<file path="src/rtl/apa102_out.sv">
// APA102 frame transmitter: 32-bit zero start frame, seven LED frames, 32-bit ones end frame.
// Define APA102_OUT_HDR_FORCE_EN to force bits [31:29] of every LED frame to 3'b111.
module apa102_out #(
    parameter int unsigned CLK_DIV = 4
) (
    input  logic         clk,
    input  logic         rst_n,
    input  logic [223:0] data_in,
    input  logic         start,
    output logic         busy,
    output logic         done,
    output logic         sck,
    output logic         sda
);

    typedef enum logic [1:0] {IDLE, START_FRAME, DATA, END_FRAME} state_t;

    localparam logic [7:0] DIV_LAST = 8'(CLK_DIV - 1);
    localparam logic [8:0] LAST_BIT = 9'd287;

`ifdef APA102_OUT_HDR_FORCE_EN
    localparam logic [223:0] HDR_MASK = {7{32'hE000_0000}};
`else
    localparam logic [223:0] HDR_MASK = '0;
`endif

    state_t         state_q;
    logic   [7:0]   div_q;
    logic   [8:0]   bit_q;
    logic   [223:0] shift_q;
    logic           sck_q;
    logic           sda_q;
    logic           busy_q;
    logic           done_q;

    state_t         state_d;
    logic   [8:0]   bit_d;
    logic           sda_d;

    // Frame segment and data bit for the bit that follows the current one.
    always_comb begin
        bit_d = bit_q + 9'd1;
        if (bit_d >= 9'd256) begin
            sda_d   = 1'b1;
            state_d = END_FRAME;
        end else if (bit_d >= 9'd32) begin
            sda_d   = shift_q[223];
            state_d = DATA;
        end else begin
            sda_d   = 1'b0;
            state_d = START_FRAME;
        end
    end

    // NOTE: all state is updated with non-blocking assignments so every flop samples pre-edge values.
    always_ff @(posedge clk or negedge rst_n) begin
        if (!rst_n) begin
            state_q <= IDLE;
            div_q   <= '0;
            bit_q   <= '0;
            shift_q <= '0;
            sck_q   <= 1'b0;
            sda_q   <= 1'b0;
            busy_q  <= 1'b0;
            done_q  <= 1'b0;
        end else begin
            done_q <= 1'b0;
            case (state_q)
                IDLE: begin
                    if (start) begin
                        shift_q <= data_in | HDR_MASK;
                        state_q <= START_FRAME;
                        div_q   <= '0;
                        bit_q   <= '0;
                        sck_q   <= 1'b0;
                        sda_q   <= 1'b0;
                        busy_q  <= 1'b1;
                    end
                end
                default: begin
                    if (div_q != DIV_LAST) begin
                        div_q <= div_q + 8'd1;
                    end else begin
                        div_q <= '0;
                        if (!sck_q) begin
                            sck_q <= 1'b1;
                        end else begin
                            // End of a high phase: sda only ever moves here, keeping it stable while sck is high.
                            sck_q <= 1'b0;
                            if (bit_q == LAST_BIT) begin
                                state_q <= IDLE;
                                bit_q   <= '0;
                                sda_q   <= 1'b0;
                                busy_q  <= 1'b0;
                                done_q  <= 1'b1;
                            end else begin
                                bit_q   <= bit_d;
                                sda_q   <= sda_d;
                                state_q <= state_d;
                                if (state_d == DATA) begin
                                    shift_q <= {shift_q[222:0], 1'b0};
                                end
                            end
                        end
                    end
                end
            endcase
        end
    end

    assign busy = busy_q;
    assign done = done_q;
    assign sck  = sck_q;
    assign sda  = sda_q;

endmodule

</file>
<file path="config.mk">
export PLATFORM = ihp-sg13g2
export DESIGN_NAME = apa102_out
export DESIGN_NICKNAME = d
export VERILOG_FILES = /design/src/rtl/apa102_out.sv
export SDC_FILE = /design/constraint.sdc
export NUM_CORES = 1
export LEC_CHECK = 0
export BUFFER_PORTS_ARGS = -buffer_cell sg13g2_buf_2
export CAP_MARGIN = 20
export CORE_ASPECT_RATIO = 1.4
export CORE_MARGIN = 22
export CORE_UTILIZATION = 50
export DETAILED_ROUTE_END_ITERATION = 6
export PLACE_DENSITY = 0.82
export SLEW_MARGIN = 0
export SYNTH_ARGS = -nofsm -noshare
export SYNTH_HDL_FRONTEND = slang
export SYNTH_SLANG_ARGS = --single-unit
</file>
<file path="constraint.sdc">
create_clock -name clk -period 1.3 [get_ports clk]
set_clock_uncertainty 0.05 [all_clocks]
set_input_delay 0.065 -clock clk [delete_from_list [all_inputs] [get_ports clk]]
set_output_delay 0.065 -clock clk [all_outputs]
set_load 0.01 [all_outputs]
</file>
==> out/metrics.cfg <==
[run_status]
status=finished, violations left
violations=negative setup slack

[synth]
synth_top_cell_by_area=dfrbpq_1
syn_area_per_cell_um2=17.52
synth_flop_cell=dfrbpq_1
synth_area_leaders=dfrbpq_1 (50%), nor3_2 (11%), nor2_1 (9.0%), a21oi_1 (8.9%), nor2_2 (7.3%)
yosysTopAreaCellShare_pct=50.09
ys_types=29
synthCells=1379
ys_seq_area_share_pct=50.09
yosysMostFrequentCell=nor2_1
ys_ff_latch=247
yosysWarnings=1
synth_common_cells=nor2_1 (298), dfrbpq_1 (247), a21oi_1 (238), nor3_2 (169), nor2_2 (161)
synth_nets=1606
syn_area_um2=24160

[drt]
routed.top_layer=Metal5
wl_per_cell_um=35.37
finalWirelength_mm=73.08
route.metal4.wl_mm=9.047
wl_metal2_mm=38.16
drt_first_pass_iters=5
num_vias=13880
ant_nets=0
drt_iter0_drc=1107
route.metal3.wl_mm=25.83
routed_via_density=6.718
drc=0

[clocking]
cts_made_buffers=40
path_clk_slew_ps=30
clockRootBuffer=buf_8
cts.sinks=247
worstSkewPairLatency_ps=300
cts_buffer_depth=3
htree_levels=3
tritoncts=done

[timing]
worst_slack_ps=-218.5
worst_slew_pin_slew_ps=306.4
drv_fanout=0
fin_hold_ws_ps=38.06
setup-violations-final=231
rsz0062_at_grt=yes
fmax_ghz=0.6585
hold_viol_final=0
final.period_utilization_pct=116.8
fin_crit_ps=1519
drv_slew=0
slew_headroom_pct=87.78

[job]
drv_cap=0

[pwr]
fin_total_pwr_mw=17.53
power_leakage_nw=1193
power_density_nw_per_um2=489.7
ir_worst_vdd_v=0.007983

[global_routing]
track_usage_pct=12.86
antenna_found_initial=0
grt_max_degree=9
grt_pass1_vias=13350
grt_pass1_wl_mm=102.2
grt_overflow_total=0

[hold_path]
hold_class=in2async

[worst_setup_path]
critPathArrivalTime_ps=1630
cp_slowest_cell=dfrbpq_1
worst_ep_required_time_ps=1410
critPathLaunchType=flip-flop
critPathMaxFanout=7
crit_chain=nand4_1 -> o21ai_1 -> buf_1 -> nand4_1 -> buf_2 -> buf_16 -> buf_16 -> buf_16 -> nor2_2 -> nor3_2
crit_buf_inv=5
path_class=reg2reg
cpMostUsedCell=buf_16
max_stage_delay_ps=200
cp_top_family=buffers and inverters
endpoint_kind=flip-flop

[placement]
dp_hpwl_mm=39.28
place_congestion=0.5357
post_dp_cell_area_um2=27870
port_buffers=230
place_ws_ps=-267.2

[layout]
nets=2293
regArea_um2=12100
drive_above_1_share_pct=43.90
fillCellCount=1601
multi_input_area_um2=10780
stdcell_area_um2=35790
area_growth_pct=48.16
n_antenna_cell=0

[floorplan]
die_w_um=229.8
initial_utilization_pct=50.73
core_area_um2=47620
ios=231
fp.dieH_um=304.1
fp-row-count=68
dieArea_um2=69870
tap_cells=0

cell type report:
class,instances,share of cell area [%]
inverters,7,0.1065
clock inverters,1,0.01521
repair buffers,763,31.31
clock buffers,41,4.648
multi-input cells,1007,30.11
flip-flops and latches,247,33.81
placed cells by master (no fill, tap or decap), types with 17 or more instances in the layout:
cell / instances
buf_1: 129
buf_16: 84
nor2_1: 229
a21oi_2: 27
buf_2: 278
buf_8: 72
dlygate4sd3_1: 224
nor2_2: 230
dfrbpq_1: 247
o21ai_1: 30
a21oi_1: 211
buf_4: 17
nor3_2: 195
nor3_1: 31
worst paths after layout:
| check | cells after the start | slack (ps) | endpoint | from |
|---|---|---|---|---|
| setup / recovery | 10 | -220 | shift_q[68] | bit_q[1] |
| hold / removal | 2 | 40 | shift_q[165] | rst_n |
| setup reg to reg | 10 | -220 | shift_q[68] | bit_q[1] |
| hold reg to reg | 2 | 250 | shift_q[157] | shift_q[157] |
| max in group asynchronous | 4 | 660 | shift_q[49] | rst_n |
| min in group clk | 4 | 60 | state_q[0] | start |
timing repair:
action,4_1_cts,5_1_grt
resized for setup,178,111
endpoints found under the hold margin,223,1
setup endpoints to repair,224,237
hold buffers,223,1
setup buffers,13,12
pin swaps,34,109
state kept, by name, summed over array words and instances (netlist names):
register  cells
done          1
busy          1
sda           1
shift_q     224
div_q         8
bit_q         9
sck           1
state_q       2
power breakdown:
| part | internal [mW] | total, mW | switching (mW) |
|---|---|---|---|
| clock network | 4.08 | 6.41 | 2.33 |
| logic | 0.563 | 0.851 | 0.288 |
| registers | 10.3 | 10.3 | 0.00106 |
| total | 14.9 | 17.5 | 2.62 |
routing by layer:
metal	track usage, %	vias to the layer above
Metal5	0	-
Metal4	3.011	4
Metal3	16.06	927
Metal2	34.54	6693
Metal1	-	6256
logic make-up after synthesis:
group,after synthesis,synth area share (%)
simple gates,731,31.58
compound gates,274,10.38
flops,247,50.09
buf+inv,125,7.833
xor+xnor,2,0.1202
metrics by stage:
| step | instances | setup TNS, ps | util, % |
|---|---|---|---|
| final | 2066 | -37920 | 75.16 |
| after global routing | 2066 | -52100 | 75.16 |
| after CTS | 2055 | -9340 | 72.47 |
| after detailed placement | 1778 | -19100 | 58.52 |
| after global placement | 1775 | -3701 | 58.47 |
| after floorplan | 1379 | -573.0 | - |
Note: power is estimated with default switching activity, not from simulation.
